===== config.mk =====
export PLATFORM = ihp-sg13g2
export DESIGN_NAME = math_sequencer
export DESIGN_NICKNAME = d
export VERILOG_FILES = /design/src/rtl/math_seq_pkg.sv /design/src/rtl/math_sequencer.sv
export SDC_FILE = /design/constraint.sdc
export NUM_CORES = 1
export LEC_CHECK = 0
export BUFFER_PORTS_ARGS = -buffer_cell sg13g2_buf_4
export CORE_MARGIN = 20
export CORE_UTILIZATION = 55
export CTS_CLUSTER_SIZE = 6
export DETAILED_ROUTE_END_ITERATION = 8
export PLACE_DENSITY_LB_ADDON = 0.08
export RECOVER_POWER = 100
export SKIP_LAST_GASP = 1
export SYNTH_ARGS = -nofsm -noshare
export SYNTH_HDL_FRONTEND = slang
export SYNTH_SLANG_ARGS = --single-unit

===== constraint.sdc =====
create_clock -name clk -period 3 [get_ports clk]
set_input_delay 0.15 -clock clk [delete_from_list [all_inputs] [get_ports clk]]
set_output_delay 0.15 -clock clk [all_outputs]
set_load 0.02 [all_outputs]

===== src/rtl/math_seq_pkg.sv =====
// Opcodes of the byte-serial math datapath, host command encodings and the
// sequencer state set. MUL states exist only when MATH_SEQ_MUL_EN is defined.
package math_seq_pkg;

  localparam logic [7:0] OP_NOP  = 8'h00;
  localparam logic [7:0] OP_SEL  = 8'h01;
  localparam logic [7:0] OP_CLR0 = 8'h02;
  localparam logic [7:0] OP_CLR1 = 8'h03;
  localparam logic [7:0] OP_LDB  = 8'h04;
  localparam logic [7:0] OP_ADD  = 8'h08;
  localparam logic [7:0] OP_XFR  = 8'h09;
  localparam logic [7:0] OP_SHL  = 8'h0A;
  localparam logic [7:0] OP_SHR  = 8'h0C;

  localparam logic [2:0] CMD_LOAD  = 3'd0;
  localparam logic [2:0] CMD_XFER  = 3'd1;
  localparam logic [2:0] CMD_ADD   = 3'd2;
  localparam logic [2:0] CMD_MUL   = 3'd3;
  localparam logic [2:0] CMD_READ  = 3'd4;
  localparam logic [2:0] CMD_CLEAR = 3'd5;

  typedef enum logic [4:0] {
    S_IDLE,
    S_LD_CLR, S_LD_WAIT, S_LD_SHL, S_LD_BYTE,
    S_RD_OUT, S_RD_SHR,
    S_XF_CLR, S_XF_CPY,
    S_ADD,
    S_CL_CLR0, S_CL_CLR1,
`ifdef MATH_SEQ_MUL_EN
    S_MU_CLR1, S_MU_CPY, S_MU_CLR0, S_MU_SHL, S_MU_ADD,
`endif
    S_NOP
  } state_e;

endpackage


===== src/rtl/math_sequencer.sv =====
// Expands host macro-commands into primitive opcode/data sequences for the math
// datapath. Define MATH_SEQ_MUL_EN to build the MUL command; otherwise MUL is a NOP.
module math_sequencer
  import math_seq_pkg::*;
#(
  parameter int BITS = 128
) (
  input  logic       clk,
  input  logic       rst,
  input  logic       cmd_valid,
  output logic       cmd_ready,
  input  logic [2:0] cmd_op,
  input  logic [7:0] cmd_arg,
  input  logic       wr_valid,
  output logic       wr_ready,
  input  logic [7:0] wr_data,
  output logic       rd_valid,
  input  logic       rd_ready,
  output logic [7:0] rd_data,
  output logic       busy,
  output logic       cmd_done,
  output logic [7:0] math_op,
  output logic [7:0] math_data,
  input  logic [7:0] math_q
);

  if (BITS < 8 || BITS % 8 != 0) begin : g_bits_check
    $error("math_sequencer: BITS must be a positive multiple of 8");
  end

  state_e     state_q, state_d;
  logic [7:0] cnt_q, cnt_d;
  logic [7:0] byte_q, byte_d;
  logic [7:0] op_d, data_d;
  logic       wr_fire;
`ifdef MATH_SEQ_MUL_EN
  logic [7:0] k_q, k_d;
  logic [2:0] bit_q, bit_d;
`endif

  // NOTE: sequential state uses non-blocking assignments so every flop samples pre-edge values.
  always_ff @(posedge clk) begin
    if (rst) begin
      state_q   <= S_IDLE;
      cnt_q     <= '0;
      byte_q    <= '0;
      math_op   <= OP_NOP;
      math_data <= '0;
`ifdef MATH_SEQ_MUL_EN
      k_q       <= '0;
      bit_q     <= '0;
`endif
    end else begin
      state_q   <= state_d;
      cnt_q     <= cnt_d;
      byte_q    <= byte_d;
      math_op   <= op_d;
      math_data <= data_d;
`ifdef MATH_SEQ_MUL_EN
      k_q       <= k_d;
      bit_q     <= bit_d;
`endif
    end
  end

  // A LOAD byte may be taken while the previous primitive is still issuing, so
  // an unstalled byte costs only its shift and load cycles.
  assign wr_ready = (state_q == S_LD_CLR  && cnt_q != 8'd0) ||
                    (state_q == S_LD_WAIT)                   ||
                    (state_q == S_LD_BYTE && cnt_q != 8'd1);
  assign wr_fire   = wr_ready & wr_valid;
  assign cmd_ready = (state_q == S_IDLE);
  assign busy      = (state_q != S_IDLE);
  assign rd_valid  = (state_q == S_RD_OUT);
  assign rd_data   = math_q;

  // NOTE: every variable gets a default before the case, so no path can infer a latch.
  always_comb begin
    state_d = state_q;
    cnt_d   = cnt_q;
    byte_d  = byte_q;
`ifdef MATH_SEQ_MUL_EN
    k_d     = k_q;
    bit_d   = bit_q;
`endif
    case (state_q)
      S_IDLE: if (cmd_valid) begin
        cnt_d = cmd_arg;
`ifdef MATH_SEQ_MUL_EN
        k_d   = cmd_arg;
        bit_d = 3'd7;
`endif
        case (cmd_op)
          CMD_LOAD:  state_d = S_LD_CLR;
          CMD_XFER:  state_d = S_XF_CLR;
          CMD_ADD:   state_d = S_ADD;
          CMD_READ:  state_d = (cmd_arg == 8'd0) ? S_NOP : S_RD_OUT;
          CMD_CLEAR: state_d = S_CL_CLR0;
`ifdef MATH_SEQ_MUL_EN
          CMD_MUL:   state_d = S_MU_CLR1;
`else
          CMD_MUL:   state_d = S_NOP;
`endif
          default:   state_d = S_NOP;
        endcase
      end
      S_LD_CLR, S_LD_WAIT, S_LD_BYTE: begin
        if (state_q == S_LD_CLR && cnt_q == 8'd0) begin
          state_d = S_IDLE;
        end else if (state_q == S_LD_BYTE && cnt_q == 8'd1) begin
          state_d = S_IDLE;
        end else begin
          if (state_q == S_LD_BYTE) cnt_d = cnt_q - 8'd1;
          if (wr_fire) begin
            byte_d  = wr_data;
            state_d = S_LD_SHL;
          end else begin
            state_d = S_LD_WAIT;
          end
        end
      end
      S_LD_SHL:  state_d = S_LD_BYTE;
      S_RD_OUT:  if (rd_ready) state_d = S_RD_SHR;
      S_RD_SHR: begin
        if (cnt_q == 8'd1) begin
          state_d = S_IDLE;
        end else begin
          cnt_d   = cnt_q - 8'd1;
          state_d = S_RD_OUT;
        end
      end
      S_XF_CLR:  state_d = S_XF_CPY;
      S_CL_CLR0: state_d = S_CL_CLR1;
`ifdef MATH_SEQ_MUL_EN
      S_MU_CLR1: state_d = S_MU_CPY;
      S_MU_CPY:  state_d = S_MU_CLR0;
      S_MU_CLR0: state_d = S_MU_SHL;
      S_MU_SHL: begin
        if (k_q[bit_q]) begin
          state_d = S_MU_ADD;
        end else if (bit_q == 3'd0) begin
          state_d = S_IDLE;
        end else begin
          bit_d = bit_q - 3'd1;
        end
      end
      S_MU_ADD: begin
        if (bit_q == 3'd0) begin
          state_d = S_IDLE;
        end else begin
          bit_d   = bit_q - 3'd1;
          state_d = S_MU_SHL;
        end
      end
`endif
      default:   state_d = S_IDLE;
    endcase
  end

  // Opcode is decoded from the next state and registered, so it lines up with
  // the cycle in which that state is current.
  always_comb begin
    op_d     = OP_NOP;
    data_d   = 8'h00;
    cmd_done = 1'b0;
    case (state_d)
      S_LD_CLR, S_CL_CLR0:     op_d = OP_CLR0;
      S_XF_CLR, S_CL_CLR1:     op_d = OP_CLR1;
      S_XF_CPY:                op_d = OP_XFR;
      S_ADD:                   op_d = OP_ADD;
      S_LD_SHL: begin          op_d = OP_SHL; data_d = 8'd8;   end
      S_LD_BYTE: begin         op_d = OP_LDB; data_d = byte_q; end
      S_RD_SHR: begin          op_d = OP_SHR; data_d = 8'd8;   end
`ifdef MATH_SEQ_MUL_EN
      S_MU_CLR1:               op_d = OP_CLR1;
      S_MU_CPY:                op_d = OP_XFR;
      S_MU_CLR0:               op_d = OP_CLR0;
      S_MU_ADD:                op_d = OP_ADD;
      S_MU_SHL: begin          op_d = OP_SHL; data_d = 8'd1;   end
`endif
      default: ;
    endcase
    case (state_q)
      S_LD_CLR:                          cmd_done = (cnt_q == 8'd0);
      S_LD_BYTE, S_RD_SHR:               cmd_done = (cnt_q == 8'd1);
      S_XF_CPY, S_ADD, S_CL_CLR1, S_NOP: cmd_done = 1'b1;
`ifdef MATH_SEQ_MUL_EN
      S_MU_SHL:                          cmd_done = (bit_q == 3'd0) && !k_q[0];
      S_MU_ADD:                          cmd_done = (bit_q == 3'd0);
`endif
      default: ;
    endcase
  end

endmodule


# Word-level counts from Yosys, hierarchy flattened
# Index checks and enable logic that the tools add are counted.
[op_classes]
mux = 18
reduce_logical = 21
addsub = 1
eq_ne = 32
n_bitwise = 3
[op_table]
columns = ["op", "count"]
rows = [
  ["5-bit by 4-bit equality test with 1-bit output (second input constant)", 9],
  ["8-bit two-way mux", 5],
  ["5-bit by 3-bit equality test with 1-bit output (second input constant)", 7],
  ["5-bit one-hot mux with 7 select lines", 1],
  ["4-bit one-hot mux with 7 select lines", 1],
  ["8-bit one-hot mux with 3 select lines", 1],
  ["4-bit one-hot mux with 5 select lines", 1],
  ["8-bit zero test", 2],
  ["8-bit one-hot mux with 2 select lines", 1],
  ["5-bit by 2-bit equality test with 1-bit output (second input constant)", 3],
  ["5-bit by 1-bit equality test with 1-bit output (second input constant)", 2],
  ["5-bit two-way mux", 2],
  ["2-bit != test (second input constant)", 5],
  ["8-bit by 1-bit equality test with 1-bit output (second input constant)", 1],
  ["8-bit by 1-bit != test with 1-bit output (second input constant)", 1],
  ["8-bit nonzero test", 1],
  ["2-bit OR reduction", 4],
  ["8-bit by 1-bit subtractor with 8-bit output (second input constant)", 1],
  ["3-bit equality test (second input constant)", 2],
  ["6-bit AND reduction", 1],
  ["5-bit zero test", 1],
  ["5-bit nonzero test", 1],
  ["1-bit logical AND", 4],
  ["2-bit two-way mux", 2],
  ["other kinds (14)", 16],
]
[totals]
wordCells = 80
in_bits = 32
reg_bits = 37
output_inout_bits = 29

# Longest topological paths before layout
# Gate-level depths: netlist of run 1.
[depth]
word_depth = 12
depth_mapped = 8
depth_no_buf = 6

# Worst setup path before layout of run 1
# OpenSTA, ideal clock, no wires.
[synth_path]
path_kind = "reg-to-reg"
start = "register state_q[1]"
end = "register math_op[0]"
setup_ns = 0.128
required_time_ns = 2.872
n_path_buf = 1
period_less_slack_ns = 1.418
setup_slack_ns = 1.582
t_arrival_ns = 1.290
path_stages_with_launch = 8
path_cell_list = "dfrbpq_1 -> buf_4 -> nor4_1 -> and2_1 -> a221oi_1 -> a21oi_1 -> nand3b_1 -> o21ai_1"
[synth_via]
word_cells_on_any_way = 35
cone_classes = "eq/ne (17); mux (7); bitwise (1); reduce/logical (10)"
[synth_rtl]
columns = ["item", "line_no", "source"]
rows = [
  ["from (decl)", "math_sequencer.sv:31", "state_e state_q, state_d;"],
  ["from (signal assigned)", "math_sequencer.sv:54", "state_q <= state_d;"],
  ["5-bit zero test (*)", "--", ""],
  ["net cmd_ready", "math_sequencer.sv:11", "output logic cmd_ready,"],
  ["5-bit one-hot mux with 7 select lines (*)", "math_sequencer.sv:86", "case (state_q)"],
  ["5-bit by 3-bit equality test with 1-bit output (tied with other cells)", "math_sequencer.sv:166", "case (state_d)"],
  ["2-bit OR reduction", "math_sequencer.sv:166", ""],
  ["4-bit one-hot mux with 7 select lines (*)", "math_sequencer.sv:166", ""],
  ["to (signal assigned)", "math_sequencer.sv:57", "math_op <= op_d;"],
  ["to (decl)", "math_sequencer.sv:22", "output logic [7:0] math_op,"],
]
# The timed path passes the listed nets; every way through them passes the cells marked *.
# A chain may end at the register's enable or synchronous reset.

# Worst setup path after layout of run 1
[layout_path]
start = "register cnt_q[4]"
end = "register byte_q[0]"
[layout_via]
elab_chain_cells = 6
word_cells_on_any_way = 14
cone_classes = "eq/ne (2); bitwise (3); reduce/logical (9)"
[layout_lines]
columns = ["item", "line_no", "source"]
rows = [
  ["from (decl)", "math_sequencer.sv:32", "logic [7:0] cnt_q, cnt_d;"],
  ["from (signal assigned)", "math_sequencer.sv:55", "cnt_q <= cnt_d;"],
  ["8-bit nonzero test", "math_sequencer.sv:68", "assign wr_ready = (state_q == S_LD_CLR && cnt_q != 8'd0) ||"],
  ["1-bit logical AND", "math_sequencer.sv:68", ""],
  ["1-bit logical OR", "math_sequencer.sv:68", ""],
  ["1-bit logical OR", "math_sequencer.sv:69", "(state_q == S_LD_WAIT) ||"],
  ["1-bit AND", "math_sequencer.sv:71", "assign wr_fire = wr_ready & wr_valid;"],
  ["4-bit AND reduction (no line) (*)", "--", ""],
  ["to (signal assigned)", "math_sequencer.sv:56", "byte_q <= byte_d;"],
  ["to (decl)", "math_sequencer.sv:33", "logic [7:0] byte_q, byte_d;"],
]
# Mark *: on every way between the ends. The rest lies on a longest branch, timed or not.

==> results.cfg, run 1 <==
[status]
outcome = finished, final reports clean

[yosys]
synth-main-ff-cell = dfrbpq_1
seq_area_frac_synth = 0.477
yosys_warnings = 1
avgSynthCellArea_um2 = 15.5
ys_types = 30
ys_ff_latch = 32
syn_inst = 212
synthesis.area_um2 = 3290

[global_routing]
grt.total_usage = 0.0620
antenna_found_initial = 0
grt_max_degree = 9
overflow = 0
grt_pass1_vias = 1544
grt_first_pass_wirelength_mm = 9.45

[clock_tree]
cts_setup_buffers = 0
root_buffer = buf_4
numCtsBuffers = 9
cts.hold.buffers_added = 0
worstSkewPairLatency_ns = 0.22
clk_pin_slew_ns = 0.04
post_cts_resized = 0
cts_tree = done
htreeDepth = 3
clock_path_buffers = 2
clock_sinks = 32

[pwr]
sw_frac_of_total = 0.300
switchingPower_mw = 0.458
p_comb_frac = 0.364
p_leak_nw = 113
seqPwrFrac = 0.503
internal_power_mw = 1.07
power_frac_clock = 0.133
vdd.ir_drop.worst_uv = 3600
p_per_area_nw_per_um2 = 384

[die]
die-height_um = 117
die_w_um = 117
taps = 0
initial_core_util = 0.596
core_um2 = 5520
design.die.area_um2 = 13800
io_pins = 61
rows = 19

[layout]
finalNetCount = 316
synthToLayoutAreaGrowth_pct = 21.1
fill_cells = 283
drive_above_1_share = 0.113
n_antenna_cell = 0
final_cell_mix = 32 x dfrbpq_1, 32 x tiehi, 32 x buf_4

[route]
drt_iter0_drc = 87
drc = 0
drt-total-wl_mm = 5.78
num_vias = 1524
viasPerCell = 5.40
firstDrtPassIters = 4
ant_nets = 0
wl_per_cell_um = 20.5

[job]
drv_cap = 0

[timing]
holdWs_ns = 0.0733
finalHoldViolCount = 0
timing.final.crit_share = 0.571
clock_skew_ns = 0.00527
slew_violations = 0
setup_viol = 0
worstMarginPinSlew_ns = 0.480
period_minus_slack_ns = 1.71
rsz0062_at_grt = false
max_slew_margin = 0.808
finalSetupTns_ns = 0
fmax_ghz = 0.584
fanout_violations = 0

[worst_setup_path]
slowest_delay_ns = 0.28
cp.arrival_ns = 1.81
crit_path_top_delay_cell = nand4_1
cp_cell_sequence = nor4_1 -> nand4_1 -> a221oi_1 -> nand2b_1 -> buf_1 -> mux2_1 -> nor2b_1
path_class = flip-flop to flip-flop
ff2ff_path_depth = 7
cp.depth = 7
crit_path_end = byte_q[0]
startpoint_type = flip-flop
cp_top_family = simple AND/OR/NAND/NOR gates
regToRegEndpoint = byte_q[0]
r2r-start = cnt_q[4]
cp_data_required_time_ns = 3.10
cp_max_fo = 8
startpoint = cnt_q[4]
end_kind = flip-flop
path_buf_inv = 1
reg2reg_slack_ns = 1.29

[place]
hpwlAfterDp_mm = 4.75
routabilityCongestion = 0.518
port_buffers = 40

[hold_path]
hold_class = primary input to flip-flop
==> stage by stage <==
stage / setup WS, ns / instances / power (mW) / utilization / instance area, µm²
3_5_place_dp: 1.35 / 273 / 1.37 / 0.723 / 3990
4_1_cts: 1.34 / 282 / 1.57 / 0.746 / 4120
6_report: 1.29 / 282 / 1.53 / 0.722 / 3980
2_1_floorplan: 1.58 / 246 / 1.22 / - / 3530
3_3_place_gp: 1.41 / 273 / 1.36 / 0.723 / 3990
5_1_grt: 1.13 / 282 / 1.63 / 0.722 / 3980
==> synthesized netlist by cell type, drive strengths merged (2+ instances only) <==
| cell type | instances | area (µm²) |
|---|---|---|
| mux2 | 10 | 181 |
| a22oi | 3 | 32.5 |
| nand4 | 2 | 21.8 |
| or3 | 2 | 25.4 |
| buf | 23 | 201 |
| nor4 | 6 | 76.2 |
| nand2b | 9 | 81.6 |
| dfrbpq | 32 | 1570 |
| a21o | 2 | 25.4 |
| o21ai | 14 | 127 |
| nand2 | 13 | 94.3 |
| and2 | 13 | 118 |
| nor3 | 8 | 72.6 |
| a221oi | 3 | 43.5 |
| nand3b | 2 | 25.4 |
| inv | 9 | 49.0 |
| nand3 | 2 | 18.1 |
| nor2b | 16 | 145 |
| nor2 | 12 | 87.1 |
| a21oi | 25 | 227 |
==> worst min-delay path by stage <==
stage	start	endpoint	slack, ns	cells past startpoint
after CTS	rst	byte_q[1]	0.07	2
after global routing	rst	byte_q[1]	0.06	2
after floorplan	byte_q[0]	math_data[0]	0.25	1
after detailed placement	byte_q[5]	math_data[5]	0.27	1
after global placement	byte_q[2]	math_data[2]	0.27	1
final	rst	byte_q[1]	0.07	2
==> routing by layer <==
layer,up-vias,global-route usage,wire (µm)
Metal5,-,0,0
Metal4,0,0,115
Metal3,35,0.0912,2520
Metal2,640,0.166,3150
Metal1,849,-,-
==> power groups by stage <==
stage	logic (mW)	registers, mW	clock network (mW)
2_1_floorplan	0.458	0.765	0
3_3_place_gp	0.585	0.776	0
3_5_place_dp	0.591	0.779	0
4_1_cts	0.593	0.772	0.207
5_1_grt	0.624	0.779	0.222
6_report	0.556	0.769	0.203
==> area by class of cell <==
type                    instances  area (µm²)  area share
multi-input cells             146        1440       0.363
tie cells                      36         261      0.0656
inverters                       9        49.0      0.0123
repair buffers                 50         530       0.133
clock buffers                   9         131      0.0328
flip-flops and latches         32        1570       0.394
==> logic make-up (layout without fill, tap and decap cells) <==
logic type / count (synthesis) / after routing / synth area share
flops: 32 / 32 / 0.477
xor+xnor: 1 / 1 / 0.00442
mux: 10 / 10 / 0.0552
other cells: 2 / 36 / 0.00442
simple gates: 88 / 88 / 0.244
buf+inv: 32 / 68 / 0.0762
compound gates: 47 / 47 / 0.138
==> sequential cells by signal, summed over array words and instances (netlist names) <==
name	count
math_data	8
cnt_q	8
math_op	4
state_q	4
byte_q	8
==> worst register-to-register path: stages (launching register included) <==
cell and delay (ns):
dfrbpq_1 0.21, nor4_1 0.21, nand4_1 0.28, a221oi_1 0.26, nand2b_1 0.14, buf_1 0.21, mux2_1 0.21, nor2b_1 0.07
Power figures use the tool's default switching activity.
==> inputs of run 2 (changes only) <==
--- a/config.mk
+++ b/config.mk
@@ -7,7 +7,7 @@
 export LEC_CHECK = 0
 export BUFFER_PORTS_ARGS = -buffer_cell sg13g2_buf_4
 export CORE_MARGIN = 20
-export CORE_UTILIZATION = 55
+export CORE_UTILIZATION = 52
 export CTS_CLUSTER_SIZE = 6
 export DETAILED_ROUTE_END_ITERATION = 8
 export PLACE_DENSITY_LB_ADDON = 0.08
==> constraint.sdc (replaced) <==
create_clock -name clk -period 1.7 [get_ports clk]
set_input_delay 0.085 -clock clk [delete_from_list [all_inputs] [get_ports clk]]
set_output_delay 0.085 -clock clk [all_outputs]
set_load 0.02 [all_outputs]
==> results.cfg, run 2 (synthesized netlist as in run 1, its figures left out) <==
[job]
drv_cap = 0

[route]
drc = 0
drt-total-wl_mm = 6.22
wl_per_cell_um = 21.8
ant_nets = 0
firstDrtPassIters = 4
viasPerCell = 5.44
num_vias = 1551
drt_iter0_drc = 114

[layout]
post-route-cell-area_um2 = 4030
reg_top3 = byte_q: 8 flops, cnt_q: 8 flops, math_data: 8 flops
finalNetCount = 319
drive_above_1_share = 0.123
final_cell_mix = 32 x dfrbpq_1, 32 x tiehi, 32 x buf_4
synthToLayoutAreaGrowth_pct = 22.5
n_antenna_cell = 0

[timing]
finalHoldViolCount = 0
timing.final.crit_share = 0.883
worstMarginPinSlew_ns = 0.285
fmax_ghz = 0.666
setup_viol = 0
clock_skew_ns = 0.00478
finalSetupTns_ns = 0
slew_violations = 0
fanout_violations = 0
rsz0062_at_grt = false
max_slew_margin = 0.886
setup_ws_ns = 0.199
period_minus_slack_ns = 1.50

[place]
port_buffers = 40
place_ws_ns = 0.141
routabilityCongestion = 0.530
placed_cell_area_um2 = 4010
hpwlAfterDp_mm = 5.15

[die]
design.die.area_um2 = 14300
core_um2 = 5990
initial_core_util = 0.549
io_pins = 61
rows = 20
die_w_um = 120
die-height_um = 120
taps = 0

[status]
outcome = finished, final reports clean

[worst_setup_path]
startpoint = cnt_q[0]
cp_max_fo = 8
crit_path_end = byte_q[3]
cp_data_required_time_ns = 1.79
regToRegEndpoint = byte_q[3]
end_kind = flip-flop
crit_path_top_delay_cell = dfrbpq_1
startpoint_type = flip-flop
cp.arrival_ns = 1.59
path_class = flip-flop to flip-flop
r2r-start = cnt_q[0]
ff2ff_path_depth = 7
cp_cell_sequence = nor4_2 -> nand2_1 -> a221oi_1 -> nand2b_1 -> buf_2 -> mux2_1 -> nor2b_1
reg2reg_slack_ns = 0.20
slowest_delay_ns = 0.23

[global_routing]
grt_pass1_vias = 1593
grt.total_usage = 0.0646
grt_max_degree = 9
antenna_found_initial = 0
overflow = 0
grt_first_pass_wirelength_mm = 9.91

[clock_tree]
clock_sinks = 32
clock_path_buffers = 2
htreeDepth = 3
cts_tree = done
cts.hold.buffers_added = 0
worstSkewPairLatency_ns = 0.22
root_buffer = buf_4
numCtsBuffers = 9
clk_pin_slew_ns = 0.04

[pwr]
p_leak_nw = 141
vdd.ir_drop.worst_uv = 4950
p_total_mw = 2.74
p_per_area_nw_per_um2 = 681

[hold_path]
hold_class = primary input to flip-flop
[run 2: cell types whose count changed in the layout (fill, tap and decap cells not counted)]
cell / change
buf_1: +2
nor4_1: -2
nor4_2: +2
buf_2: +1
[run 2: per-layer routing]
layer	wire length [µm]	global-route usage	up-vias
Metal1	-	-	853
Metal3	2520	0.0908	33
Metal5	0	0	-
Metal2	3560	0.179	665
Metal4	136	0	0
[run 2: cell type report]
cell class                      instances  area (µm²)
Clock buffer                            9         131
Fill cell                             319        1960
Tie cell                               36         261
Timing Repair Buffer                   53         553
Inverter                                9        49.0
Multi-Input combinational cell        146        1470
Sequential cell                        32        1570
[run 2: power breakdown]
group	internal [mW]	switching, mW
clock	0.193	0.158
combinational	0.459	0.564
sequential	1.26	0.108
[run 2: worst min path at each step]
stage / from / end / slack (ns) / cells past startpoint
global route: rst / byte_q[4] / 0.01 / 2
global placement: math_q[5] / rd_data[5] / 0.17 / 0
detailed placement: math_q[5] / rd_data[5] / 0.17 / 0
floorplan: rd_ready / math_op[2] / 0.21 / 2
finish: rst / byte_q[4] / 0.03 / 2
CTS: rst / byte_q[4] / 0.02 / 2
[run 2: worst max-delay path, delay by kind of cell, from the launching register on]
family,cells,cell delay (ns)
and+or+nand+nor,4,0.57
DFF,1,0.23
AOI/OAI and AO/OA,1,0.23
buffers and inverters,1,0.16
muxes,1,0.19
[run 2: stage by stage]
stage | instances | hold slack, ns | util
detailed placement | 276 | 0.170 | 0.670
global route | 285 | 0.0143 | 0.673
finish | 285 | 0.0293 | 0.673
CTS | 285 | 0.0187 | 0.692
global placement | 276 | 0.170 | 0.670
floorplan | 246 | 0.206 | -
[run 2: repair_timing]
action / 4_1_cts / 5_1_grt
setup buffers: 0 / 0
resized for setup: 0 / 1
endpoints found under the setup margin: 0 / 3
==> inputs of run 3 (changes only) <==
--- a/config.mk
+++ b/config.mk
@@ -5,9 +5,10 @@
 export SDC_FILE = /design/constraint.sdc
 export NUM_CORES = 1
 export LEC_CHECK = 0
+export ABC_AREA = 1
 export BUFFER_PORTS_ARGS = -buffer_cell sg13g2_buf_4
 export CORE_MARGIN = 20
-export CORE_UTILIZATION = 52
+export CORE_UTILIZATION = 53
 export CTS_CLUSTER_SIZE = 6
 export DETAILED_ROUTE_END_ITERATION = 8
 export PLACE_DENSITY_LB_ADDON = 0.08
==> results.cfg, run 3 <==
[status]
outcome = finished, final reports clean

[timing]
slew_violations = 0
rsz0062_at_grt = false
setup_viol = 0
max_slew_margin = 0.916
finalSetupTns_ns = 0
fanout_violations = 0
period_minus_slack_ns = 1.51
timing.final.crit_share = 0.890
worstMarginPinSlew_ns = 0.210
clock_skew_ns = 0.00546
holdWs_ns = 0.0693
finalHoldViolCount = 0
fmax_ghz = 0.661

[route]
drt-total-wl_mm = 6.44
ant_nets = 0
wl_metal4_um = 124
drt_iter0_drc = 80
highest_layer = Metal4
wl_per_cell_um = 19.1
num_vias = 1687
drc = 0
wirelength_metal2_mm = 3.67
dr_wl_metal3_mm = 2.65
viasPerCell = 5.01
firstDrtPassIters = 4

[yosys]
synth_commonest_cells = 39 x nand2_1, 32 x dfrbpq_1, 32 x nor2_1
ys_types = 28
synth.most_common_cell = nand2_1
synth_comb_area_leader = simple AND/OR/NAND/NOR gates
synth_mux_area_frac = 0
synth-simple-area-share = 0.323
synthTopCellsByArea = dfrbpq_1 45%, nand2_1 8.1%, a21oi_1 6.7%
synthesis.area_um2 = 3500
synth-main-ff-cell = dfrbpq_1
syn_inst = 264
avgSynthCellArea_um2 = 13.3
synth_top_area_cell = dfrbpq_1
yosys_warnings = 1
synth_compound_area_frac = 0.128
ys_ff_latch = 32
synth_top_area_frac = 0.447
synth_xor_area_frac = 0.00414
seq_area_frac_synth = 0.447

[pwr]
p_leak_nw = 139
p_per_area_nw_per_um2 = 689
vdd.ir_drop.worst_uv = 9610

[place]
placed_cell_area_um2 = 4240
routabilityCongestion = 0.502
hpwlAfterDp_mm = 5.37
port_buffers = 40

[die]
design.die.area_um2 = 14700
core_um2 = 6130
die-height_um = 121
taps = 0
rows = 20
die_w_um = 121
initial_core_util = 0.571
io_pins = 61

[worst_setup_path]
cp_max_fo = 8
startpoint_type = flip-flop
crit_path_top_delay_cell = dfrbpq_1
path_class = flip-flop to flip-flop
cp.arrival_ns = 1.60
end_kind = flip-flop
slowest_delay_ns = 0.22
cp_data_required_time_ns = 1.79
cp_cell_sequence = nor2_2 -> inv_2 -> o21ai_1 -> nor2_2 -> inv_2 -> nor2_1 -> nor3_2 -> buf_1 -> o21ai_1 -> a21oi_1

[global_routing]
overflow = 0
grt_max_degree = 9
grt.total_usage = 0.0659
antenna_found_initial = 0
grt_pass1_vias = 1726
grt_first_pass_wirelength_mm = 10.6

[layout]
finalNetCount = 371
multi_input_area_um2 = 1580
fill_cells = 315
final_cell_mix = 41 x nand2_1, 36 x buf_4, 34 x nor2_1
seqCellArea_um2 = 1570
layout_commonest_cell = nand2_1
reg_top3 = byte_q: 8 flops, cnt_q: 8 flops, math_data: 8 flops
drive_above_1_share = 0.184
post-route-cell-area_um2 = 4260
synthToLayoutAreaGrowth_pct = 21.7
fin_util = 0.695
n_antenna_cell = 0

[clock_tree]
cts_tree = done
post_cts_resized = 0
root_buffer = buf_4
worstSkewPairLatency_ns = 0.21
cts.hold.buffers_added = 0
cts_setup_buffers = 0
numCtsBuffers = 9
clk_pin_slew_ns = 0.04
htreeDepth = 3
clock_path_buffers = 2
clock_sinks = 32

[hold_path]
hold_class = primary input to flip-flop

[job]
drv_cap = 0
[run 3: cell type report]
cell class	instances	share of cell area
clock buffers	9	0.0306
multi-input cells	180	0.371
inverters	32	0.0421
repair buffers	48	0.128
tie cells	36	0.0613
flip-flops and latches	32	0.368
[run 3: cell families after synthesis]
family          Yosys count
compound gates           48
xor+xnor                  1
buf+inv                  50
flops                    32
other cells               2
simple gates            131
[run 3: power by group]
group | internal [mW] | total (mW) | switching (mW)
Combinational | 0.456 | 1.22 | 0.765
Clock | 0.193 | 0.360 | 0.167
Sequential | 1.28 | 1.36 | 0.0719
[run 3: layer usage]
metal   vias up  global-route usage
Metal5        -                   0
Metal4        0                   0
Metal3       23              0.0980
Metal2      709               0.175
Metal1      955                   -
[run 3: per-stage QoR]
| stage | cells | total power [mW] | worst slack (ns) |
|---|---|---|---|
| after detailed placement | 328 | 2.61 | 0.216 |
| final | 337 | 2.94 | 0.187 |
| after global routing | 337 | 3.14 | 0.0307 |
| after CTS | 337 | 2.97 | 0.192 |
| after global placement | 328 | 2.57 | 0.291 |
| after floorplan | 298 | 2.29 | 0.498 |
[run 3: worst paths after layout]
check / from / endpoint / slack, ns / cells past startpoint
max: state_q[2] / cnt_q[0] / 0.19 / 10
max reg2reg: state_q[2] / cnt_q[0] / 0.19 / 10
min: wr_data[2] / byte_q[2] / 0.07 / 3
min reg2reg: byte_q[6] / math_data[6] / 0.28 / 2
[run 3: critical path, delay by kind of cell (launching register included)]
kind,cells,cell delay [ns]
compound gates,3,0.35
buf+inv,3,0.34
flops,1,0.22
simple gates,4,0.49
